### src/rtl/flt_pkg.sv
// rtl/flt_pkg.sv - shared binary16 types and constants for the int/float conversion paths
package flt_pkg;
  localparam int FLT_EXP_W  = 5;
  localparam int FLT_MANT_W = 10;
  localparam int FLT_BIAS   = 15;

  typedef struct packed {
    logic                  sign;
    logic [FLT_EXP_W-1:0]  exp;
    logic [FLT_MANT_W-1:0] mant;
  } flt16_t;

  typedef enum logic [0:0] {
    IDLE = 1'b0,
    NORM = 1'b1
  } i2f_state_t;
endpackage

### src/rtl/flt_round_pack.sv
// rtl/flt_round_pack.sv - rounds a normalized 16-bit magnitude and packs a binary16 word
module flt_round_pack
  import flt_pkg::*;
(
  input  logic                 sign,
  input  logic [FLT_EXP_W-1:0] exp,
  input  logic [15:0]          mag,
  input  logic                 round_en,
  output flt16_t               flt
);
  logic [FLT_MANT_W-1:0] mant;
  logic                  guard;
  logic                  sticky;
  logic                  rnd_up;
  logic [FLT_MANT_W:0]   mant_inc;

  assign mant     = mag[14:5];
  assign guard    = mag[4];
  assign sticky   = |mag[3:0];
  assign rnd_up   = round_en & guard & (sticky | mant[0]);
  assign mant_inc = {1'b0, mant} + {{FLT_MANT_W{1'b0}}, rnd_up};

  // An unnormalized magnitude can only be zero here, which packs to +0.
  always_comb begin
    flt = '0;
    if (mag[15]) begin
      flt.sign = sign;
      flt.exp  = mant_inc[FLT_MANT_W] ? exp + 5'd1 : exp;
      flt.mant = mant_inc[FLT_MANT_W-1:0];
    end
  end
endmodule

### src/rtl/int2flt_conv.sv
// rtl/int2flt_conv.sv - sequential 16-bit signed integer to binary16 converter
module int2flt_conv
  import flt_pkg::*;
#(
  parameter bit ROUND_EN = 1'b1
) (
  input  logic        clk_i,
  input  logic        reset_ni,
  input  logic        start_i,
  input  logic [15:0] int_i,
  output logic        busy_o,
  output logic        done_o,
  output logic [15:0] flt_o
);
  i2f_state_t           state;
  logic                 sign;
  logic [15:0]          mag;
  logic [FLT_EXP_W-1:0] expo;
  flt16_t               packed_flt;

  flt_round_pack u_round_pack (
    .sign     (sign),
    .exp      (expo),
    .mag      (mag),
    .round_en (ROUND_EN),
    .flt      (packed_flt)
  );

  assign busy_o = (state == NORM);

  // Exponent starts at the value for a set bit 15 and counts down per shift.
  always_ff @(posedge clk_i or negedge reset_ni) begin
    if (!reset_ni) begin
      state  <= IDLE;
      sign   <= 1'b0;
      mag    <= '0;
      expo   <= '0;
      done_o <= 1'b0;
      flt_o  <= '0;
    end else begin
      done_o <= 1'b0;
      case (state)
        IDLE: begin
          if (start_i) begin
            sign  <= int_i[15];
            mag   <= int_i[15] ? (~int_i + 16'd1) : int_i;
            expo  <= 5'(FLT_BIAS + 15);
            state <= NORM;
          end
        end
        NORM: begin
          if (mag == 16'd0 || mag[15]) begin
            flt_o  <= packed_flt;
            done_o <= 1'b1;
            state  <= IDLE;
          end else begin
            mag  <= mag << 1;
            expo <= expo - 5'd1;
          end
        end
        default: state <= IDLE;
      endcase
    end
  end
endmodule

### config.mk
export PLATFORM = ihp-sg13g2
export DESIGN_NAME = int2flt_conv
export DESIGN_NICKNAME = d
export VERILOG_FILES = /design/src/rtl/flt_pkg.sv /design/src/rtl/flt_round_pack.sv /design/src/rtl/int2flt_conv.sv
export SDC_FILE = /design/constraint.sdc
export NUM_CORES = 1
export LEC_CHECK = 0
export BUFFER_PORTS_ARGS = -buffer_cell sg13g2_buf_2
export CAP_MARGIN = 10
export CORE_ASPECT_RATIO = 1.4
export CORE_UTILIZATION = 60
export DETAILED_ROUTE_END_ITERATION = 7
export GPL_TIMING_DRIVEN = 0
export PLACE_DENSITY = 0.84
export SLEW_MARGIN = 40
export SYNTH_ARGS = -nofsm -noshare
export SYNTH_HDL_FRONTEND = slang
export SYNTH_HIERARCHICAL = 1
export SYNTH_SLANG_ARGS = --single-unit
### constraint.sdc
create_clock -name clk_i -period 4.1 [get_ports clk_i]
set_clock_uncertainty 0.15 [all_clocks]
set_input_delay 0.82 -clock clk_i [delete_from_list [all_inputs] [get_ports clk_i]]
set_output_delay 0.82 -clock clk_i [all_outputs]
set_load 0.05 [all_outputs]
==> impl_metrics.yaml, run 1 <==
critical_path:
  cp_num_buf_inv: 1
  end_kind: "flip-flop"
  crit_path_start_kind: "input pin"
  slowest_delay_ns: 0.32
  crit_type: "input pin to flip-flop"
  critPathRequiredTime_ns: 4.05
  cpMaxStageDelayCell: "nor4_1"
  critPathMostFrequentCell: "o21ai_1"
  worstPathArrival_ns: 1.83
  cp_top_family: "simple AND/OR/NAND/NOR gates"
  crit_start: "int_i[2]"
  r2r_start: "mag[14]"
  cp_max_fo: 4
  crit_chain: "buf_2 > nor4_1 > nand4_1 > o21ai_1 > xor2_1 > o21ai_1"
floorplan:
  rows: 26
  die_area_um2: 14600
  floorplan.die.width_um: 107
  io_pins: 37
  initial_core_util: 0.622
  taps: 0
  core_um2: 7030
  die_h_um: 136
outcome:
  status: "complete, no violations"
clock_network:
  root_buffer: "buf_4"
  cts_tree: "done"
  clkLatencyLatePin_ns: 0.23
  htreeDepth: 3
  cts.repair.resized: 0
  cts_buffers: 9
  hold_buffers: 0
  cts_buffer_depth: 2
  postCtsSetupRepairBufs: 0
  path_clk_slew_ns: 0.04
  clock-sinks: 40
run:
  cap_viol_max_count: 0
synth:
  synth_ff_type: "dfrbpq_1"
  synth.most_common_cell: "dfrbpq_1"
  synthDistinctLibCells: 31
  ys_seq_area_frac: 0.448
  syn_area_um2: 4370
  syn_inst: 265
  ys_top_cells_by_count: "dfrbpq_1 (40), mux2_1 (25), o21ai_1 (23), nand2_1 (20), inv_1 (17)"
  yosys.area.top_type: "dfrbpq_1"
  synth_top_cell_area_share: 0.448
  ys_ff_latch: 40
  syn_area_per_cell_um2: 16.5
  synth_area_leaders: "dfrbpq_1 (45%), mux2_1 (10%), xor2_1 (5.3%)"
  yosysWarnings: 4
drt:
  vias: 2025
  routed_via_density: 6.14
  ant_nets: 0
  drcViolationCount: 0
  wl_um: 7850
  wl_per_cell_um: 23.8
  firstDrtPassIters: 4
  first_iter_violations: 218
grt:
  grt_pass1_vias: 2021
  antenna_found_initial: 0
  grt_max_degree: 9
  grtUsageTotal: 0.0808
  grt_pass1_wl_um: 12600
  grt_overflow: 0
power:
  p_total_mw: 1.71
  cellLeakagePower_nw: 156
  ir_drop_mv: 2.52
  power_density_nw_per_um2: 343
sta:
  finalSetupViolations: 0
  worst_pin_slew_ns: 0.344
  period_needed_ns: 1.88
  maxSlewHeadroom: 0.863
  finalSetupTns_ns: 0
  finalHoldViolCount: 0
  fmax_ghz: 0.533
  drv_fanout: 0
  post-route-period-util: 0.457
  grt_setup_unrepaired: "false"
  final_max_slew_viol_count: 0
finish:
  area_growth_pct: 13.8
  num_antenna_cells: 0
  layout.cells.non_filler: 330
  final_cell_area_um2: 4970
  nNetsFinal: 351
  drive_above_1_share: 0.167
worst_hold_path:
  min_from: "sign"
  hold_class: "flip-flop to flip-flop"
place:
  hpwl_um: 6270
  io_buffer_count: 36
  dp_cells: 321
  dpl_cell_area_um2: 4840
  gp_congestion: 0.495
-- layer usage --
metal,vias up,global-route usage,routed length (um)
Metal1,1090,-,-
Metal2,866,0.226,4480
Metal3,69,0.104,2940
Metal4,0,0.00763,438
Metal5,-,0,0
-- state kept, by name, summed over array words and instances (netlist names) --
name and cells:
expo 5, flt_o 16, done_o 1, mag 16, sign 1, busy_o 1
-- per-stage QoR --
step | worst slack (ns) | utilization | hold slack, ns
final | 2.22 | 0.708 | 0.141
after global routing | 2.10 | 0.708 | 0.170
after CTS | 2.25 | 0.708 | 0.147
after detailed placement | 2.01 | 0.689 | 0.136
after global placement | 2.05 | 0.670 | 0.124
after floorplan | 2.23 | - | 0.111
-- worst paths after layout --
check | end | slack, ns | cells past startpoint
max in group asynchronous | expo[1] | 2.65 | 3
worst min-delay path | sign | 0.14 | 2
worst max register to register | flt_o[8] | 2.30 | 10
min in group asynchronous | sign | 0.80 | 2
worst max-delay path | mag[14] | 2.22 | 6
worst min register to register | sign | 0.14 | 2
-- report_power, final --
part           total, mW  internal [mW]  switching, mW
registers          0.870          0.766          0.104
clock network      0.161         0.0803         0.0806
logic              0.677          0.299          0.377
-- cell usage in the layout (no fill, tap or decap), types with 3 or more instances in the layout --
cell / n
dfrbpq_1: 40
buf_2: 38
mux2_1: 25
buf_1: 24
o21ai_1: 23
nand2_1: 20
inv_1: 17
xor2_1: 16
and2_1: 15
buf_4: 12
a21oi_1: 12
nor2b_1: 10
nor2_1: 10
nor3_1: 9
nor4_1: 8
nand4_1: 8
nand3_1: 8
xnor2_1: 8
a22oi_1: 5
a221oi_1: 4
nand2b_1: 3
or4_1: 3
tiehi: 3
-- cell type report --
cell class / count / area (um^2)
Multi-Input combinational cell: 195 / 2180
Tie cell: 3 / 21.8
Buffer: 12 / 129
Fill cell: 338 / 2060
Timing Repair Buffer: 54 / 457
Inverter: 17 / 92.5
Sequential cell: 40 / 1960
Clock buffer: 9 / 131
-- cells by family (layout without fill, tap and decap cells) --
| group | Yosys count | after routing | synth area share |
|---|---|---|---|
| other cells | 1 | 3 | 0.00166 |
| xor+xnor | 24 | 24 | 0.0797 |
| buf+inv | 29 | 92 | 0.0506 |
| mux | 25 | 25 | 0.104 |
| compound gates | 45 | 45 | 0.101 |
| simple gates | 101 | 101 | 0.215 |
| flops | 40 | 40 | 0.448 |
-- worst reg2reg max path: stages (launching register included) --
cell,delay (ns)
dfrbpq_1,0.19
buf_1,0.16
nor4_1,0.25
nand4_1,0.16
buf_4,0.13
nand2b_2,0.03
nand2_1,0.05
buf_4,0.12
buf_8,0.09
buf_1,0.16
mux2_1,0.17
(Power assumes the default switching activity.)
==> run 2, diff against run 1 <==
--- a/config.mk
+++ b/config.mk
@@ -8,10 +8,10 @@
 export BUFFER_PORTS_ARGS = -buffer_cell sg13g2_buf_2
 export CAP_MARGIN = 10
 export CORE_ASPECT_RATIO = 1.4
-export CORE_UTILIZATION = 60
+export CORE_UTILIZATION = 58
 export DETAILED_ROUTE_END_ITERATION = 7
 export GPL_TIMING_DRIVEN = 0
-export PLACE_DENSITY = 0.84
+export PLACE_DENSITY = 0.82
 export SLEW_MARGIN = 40
 export SYNTH_ARGS = -nofsm -noshare
 export SYNTH_HDL_FRONTEND = slang
==> constraint.sdc (replaced) <==
create_clock -name clk_i -period 1.75 [get_ports clk_i]
set_clock_uncertainty 0.15 [all_clocks]
set_input_delay 0.35 -clock clk_i [delete_from_list [all_inputs] [get_ports clk_i]]
set_output_delay 0.35 -clock clk_i [all_outputs]
set_load 0.05 [all_outputs]
==> run 2 against run 1 <==
  * Critical path type is now flip-flop to flip-flop
  * Sequential power is 130% higher
  * Final cell count stayed put
  * First-iteration DRC count is 26% lower
  * Cell area is 0.33% higher
  * Register-to-register slack worse by 2.2 ns
  * Core utilization is 1.2 points lower
  * Non-clock buffer count stayed put
  * Critical endpoint is now expo[4]
==> impl_metrics.yaml, run 2 (synthesis gave the netlist of run 1 again) <==
drt:
  first_iter_violations: 162
  firstDrtPassIters: 4
  ant_nets: 0
  routed_via_density: 6.17
  wl_per_cell_um: 24.0
  wl_um: 7920
  vias: 2035
  drcViolationCount: 0
finish:
  most-common-layout-cells: "buf_2 (41), dfrbpq_1 (40), mux2_1 (25)"
  nNetsFinal: 351
  layout.cells.non_filler: 330
  fillCellCount: 357
  seqCellArea_um2: 1960
  area_growth_pct: 14.2
  multi_input_area_um2: 2190
  utilization: 0.696
  largest_registers: "flt_o: 16 flops, mag: 16 flops, expo: 5 flops"
  drive_above_1_share: 0.179
  num_antenna_cells: 0
  final_common_cell: "buf_2"
place:
  dp_cells: 321
  hpwl_um: 6260
  io_buffer_count: 36
  gp_congestion: 0.497
sta:
  maxSlewHeadroom: 0.872
  period_needed_ns: 1.64
  worst_hold_slack_ns: 0.136
  finalSetupViolations: 0
  grt_setup_unrepaired: "false"
  worst_pin_slew_ns: 0.320
  drv_fanout: 0
  fmax_ghz: 0.608
  finalHoldViolCount: 0
  post-route-period-util: 0.940
  final_max_slew_viol_count: 0
critical_path:
  crit_chain: "buf_1 > nor4_2 > nand4_1 > buf_4 > and2_1 > buf_4 > buf_2 > nor2_2 > a221oi_1"
  slowest_delay_ns: 0.19
  cp_max_fo: 8
  worstPathArrival_ns: 1.59
  critPathMostFrequentCell: "buf_4"
  cpMaxStageDelayCell: "dfrbpq_1"
  critPathRequiredTime_ns: 1.69
  crit_path_start_kind: "flip-flop"
  crit_type: "flip-flop to flip-flop"
  end_kind: "flip-flop"
floorplan:
  core_um2: 7170
  floorplan.die.width_um: 108
  io_pins: 37
  die_h_um: 138
  die_area_um2: 14900
  rows: 26
  initial_core_util: 0.610
  taps: 0
clock_network:
  postCtsSetupRepairBufs: 0
  cts_buffer_depth: 2
  hold_buffers: 0
  cts_tree: "done"
  cts_buffers: 9
  path_clk_slew_ns: 0.04
  root_buffer: "buf_4"
  clock-sinks: 40
  clkLatencyLatePin_ns: 0.22
  htreeDepth: 3
grt:
  grt_pass1_wl_um: 12900
  grt_overflow: 0
  antenna_found_initial: 0
  grt_max_degree: 9
  grt_pass1_vias: 2023
  grtUsageTotal: 0.0774
outcome:
  status: "complete, no violations"
run:
  cap_viol_max_count: 0
power:
  p_total_mw: 4.02
  cellLeakagePower_nw: 164
  power_density_nw_per_um2: 806
  ir_drop_mv: 8.62
worst_hold_path:
  hold_class: "flip-flop to flip-flop"
## run 2: worst max-delay path, delay by kind of cell, from the launching register on
family | cells | cell delay [ns]
AO/OA/AOI/OAI | 1 | 0.12
flip-flops | 1 | 0.19
buffers and inverters | 4 | 0.49
AND/OR/NAND/NOR | 4 | 0.56
## run 2: path summary, 6_finish.rpt
| check | end | cells past startpoint | slack (ns) | startpoint |
|---|---|---|---|---|
| setup / recovery | expo[4] | 9 | 0.11 | mag[14] |
| hold / removal | sign | 2 | 0.14 | sign |
| setup reg to reg | expo[4] | 9 | 0.11 | mag[14] |
| hold reg to reg | sign | 2 | 0.14 | sign |
| max in group asynchronous | expo[1] | 3 | 0.78 | reset_ni |
| min in group asynchronous | flt_o[15] | 2 | 0.34 | reset_ni |
## run 2: per-layer routing
layer   wire, um  track usage
Metal4       361      0.00255
Metal5         0            0
Metal3      3010       0.0975
Metal2      4550        0.228
## run 2: repair_timing
action                                  CTS  global route
gates cloned                              0             0
resized for setup                         1             3
endpoints found under the hold margin     0             0
pin swaps                                 0             1
endpoints found under the setup margin   13            19
## run 2: per-stage QoR
| step | TNS (ns) | setup WS, ns | instance area [um^2] |
|---|---|---|---|
| after floorplan | 0 | 0.351 | 4390 |
| after global placement | 0 | 0.172 | 4710 |
| after detailed placement | -0.0643 | -0.0113 | 4840 |
| after CTS | 0 | 0.0568 | 4980 |
| after global routing | 0 | 0.0224 | 4990 |
| final | 0 | 0.105 | 4990 |
## run 2: area by class of cell
cell class / instances / share of cell area
sequential: 40 / 0.393
buffer: 12 / 0.0258
tie: 3 / 0.00436
inverter: 17 / 0.0185
clock buffer: 9 / 0.0262
multi-input combinational: 195 / 0.440
timing repair buffer: 54 / 0.0927
## run 2: where the power goes
group	switching [mW]	total [mW]	internal, mW
registers	0.243	2.04	1.80
logic	0.899	1.61	0.712
clock network	0.186	0.374	0.188
total	1.33	4.02	2.69
==> run 3, diff against run 2 <==
--- a/config.mk
+++ b/config.mk
@@ -8,10 +8,10 @@
 export BUFFER_PORTS_ARGS = -buffer_cell sg13g2_buf_2
 export CAP_MARGIN = 10
 export CORE_ASPECT_RATIO = 1.4
-export CORE_UTILIZATION = 58
+export CORE_UTILIZATION = 52
 export DETAILED_ROUTE_END_ITERATION = 7
 export GPL_TIMING_DRIVEN = 0
-export PLACE_DENSITY = 0.82
+export PLACE_DENSITY = 0.78
 export SLEW_MARGIN = 40
 export SYNTH_ARGS = -nofsm -noshare
 export SYNTH_HDL_FRONTEND = slang
==> constraint.sdc (replaced) <==
create_clock -name clk_i -period 1.3 [get_ports clk_i]
set_clock_uncertainty 0.15 [all_clocks]
set_input_delay 0.26 -clock clk_i [delete_from_list [all_inputs] [get_ports clk_i]]
set_output_delay 0.26 -clock clk_i [all_outputs]
set_load 0.05 [all_outputs]
==> run 3 against run 2 <==
  * The run now ends with setup timing unresolved
  * Sequential cell count unchanged
  * Cell area increased by 9.4%
  * Hold slack lost 0.039 ns
  * Fmax up 20%
  * Power rose by 46%
  * Count of clock-buffer cells in the layout did not move
  * Sequential power increased by 36%
  * Die area grew 8.1%
  * Combinational power rose by 62%
  * Sequential share of layout area decreased by 3.0 points
  * Non-clock buffer count is 25 higher
  * Critical path depth did not move
  * Largest cell class unchanged
==> impl_metrics.yaml, run 3 (synthesis gave the netlist of run 1 again) <==
outcome:
  status: "complete, but fails checks"
  violations: "setup timing"
critical_path:
  worstPathArrival_ns: 1.33
  critPathRequiredTime_ns: 1.26
  end_kind: "flip-flop"
  cp_max_fo: 8
  critPathMostFrequentCell: "buf_16"
  cp_top_family: "simple AND/OR/NAND/NOR gates"
  cp_num_buf_inv: 4
  r2r_start: "mag[13]"
  r2r_setup_slack_ns: -0.07
  cpMaxStageDelayCell: "dfrbpq_2"
  timing.rr.end: "flt_o[3]"
  r2r_cells: 9
  crit_path_start_kind: "flip-flop"
  crit_type: "flip-flop to flip-flop"
  crit_chain: "nor4_2 > nand4_1 > buf_4 > nand2b_2 > nand2_2 > buf_8 > buf_16 > buf_16 > mux2_1"
  slowest_delay_ns: 0.21
drt:
  firstDrtPassIters: 4
  dr_wl_metal3_um: 3170
  ant_nets: 0
  drcViolationCount: 0
  drt-metal2-wl_um: 4530
  routed_via_density: 6.18
  wl_metal4_um: 651
  wl_per_cell_um: 23.5
  vias: 2194
  wl_um: 8350
  first_iter_violations: 192
grt:
  grt_overflow: 0
  grt_max_degree: 9
  grt_util_metal4: 0.000302
  grt_util_metal3: 0.0930
  grt_pass1_vias: 2066
  grt_use_metal2: 0.221
  antenna_found_initial: 0
  grt_pass1_wl_um: 13000
  grtUsageTotal: 0.0744
  busiest_layer: "Metal2"
clock_network:
  hold_buffers: 0
  clock-sinks: 40
  htreeDepth: 3
  cts_tree: "done"
  cts_buffer_depth: 2
  root_buffer: "buf_4"
  clkLatencyLatePin_ns: 0.22
  path_clk_slew_ns: 0.04
  cts_buffers: 9
floorplan:
  initial_core_util: 0.538
  core_um2: 8130
  taps: 0
  rows: 28
  die_h_um: 143
  io_pins: 37
  floorplan.die.width_um: 112
  die_area_um2: 16100
worst_hold_path:
  min_from: "int_i[0]"
  hold_class: "input pin to flip-flop"
  whs_endpoint: "mag[0]"
  hold_depth: 3
place:
  gp_congestion: 0.490
  hpwl_um: 6120
  dpl_cell_area_um2: 4840
  dp_cells: 321
  io_buffer_count: 36
sta:
  worst_pin_slew_ns: 0.362
  period_needed_ns: 1.37
  fmax_ghz: 0.729
  grt_setup_unrepaired: "true"
  setup_ws_ns: -0.0709
  final_max_slew_viol_count: 0
  drv_fanout: 0
  maxSlewHeadroom: 0.856
  post-route-period-util: 1.05
  finalSetupViolations: 31
  finalHoldViolCount: 0
power:
  p_comb_frac: 0.443
  power.switching_mw: 1.90
  pwr-share-seq: 0.471
  power_density_nw_per_um2: 1080
  pwr-share-clk: 0.086
  p_total_mw: 5.89
  ir_drop_mv: 6.34
  p_int_mw: 3.99
  cellLeakagePower_nw: 203
  p_sw_frac: 0.323
finish:
  final_cell_area_um2: 5460
  most-common-layout-cells: "buf_2 (43), buf_1 (34), dfrbpq_1 (28)"
  drive_above_1_share: 0.273
  final_common_cell: "buf_2"
  fillCellCount: 408
  num_antenna_cells: 0
  area_growth_pct: 24.9
  utilization: 0.671
  largest_registers: "flt_o: 16 flops, mag: 16 flops, expo: 5 flops"
  layout.cells.non_filler: 355
  nNetsFinal: 376
run:
  cap_viol_max_count: 0
## run 3: worst max-delay path by stage
stage                   from        to  cells after the start
floorplan           int_i[2]   mag[11]                      5
global placement    int_i[2]   mag[14]                      6
detailed placement   mag[14]  flt_o[3]                     10
CTS                  mag[14]  flt_o[3]                     10
global route          mag[2]    mag[9]                      7
finish               mag[13]  flt_o[3]                      9
## run 3: power by group through the flow
stage / combinational [mW] / clock, mW / sequential (mW)
final: 2.61 / 0.506 / 2.77
after global placement: 1.97 / 0 / 2.77
after detailed placement: 2.12 / 0 / 2.76
after global routing: 2.82 / 0.571 / 2.83
after CTS: 2.48 / 0.523 / 2.77
after floorplan: 1.22 / 0 / 3.05
## run 3: stage by stage
stage / hold WS (ns) / TNS [ns] / setup WS, ns
floorplan: 0.111 / -0.0261 / -0.00875
global placement: 0.126 / -3.63 / -0.193
detailed placement: 0.126 / -9.92 / -0.410
CTS: 0.0823 / -1.10 / -0.0644
global route: 0.0818 / -3.96 / -0.143
finish: 0.0967 / -1.50 / -0.0709
## run 3: what timing repair did
action / in CTS / in global routing
pin swaps: 15 / 10
endpoints found under the setup margin: 40 / 39
cloned: 0 / 0
setup buffers: 14 / 14
resized for setup: 40 / 18
## run 3: layer usage
| metal | vias up | part of all wire |
|---|---|---|
| Metal4 | 0 | 0.078 |
| Metal1 | 1136 | - |
| Metal3 | 82 | 0.38 |
| Metal2 | 976 | 0.54 |
| Metal5 | - | 0 |
## run 3: tightest hold or removal path: stages
cell and delay (ns):
buf_2 0.08, inv_1 0.04, o21ai_1 0.05
## run 3: layout make-up
type | count | area [um^2] | area share
tie | 3 | 21.8 | 0.00399
sequential | 40 | 1980 | 0.363
clock buffer | 9 | 131 | 0.0239
buffer | 11 | 145 | 0.0266
multi-input combinational | 195 | 2260 | 0.415
timing repair buffer | 80 | 820 | 0.150
inverter | 17 | 96.2 | 0.0176
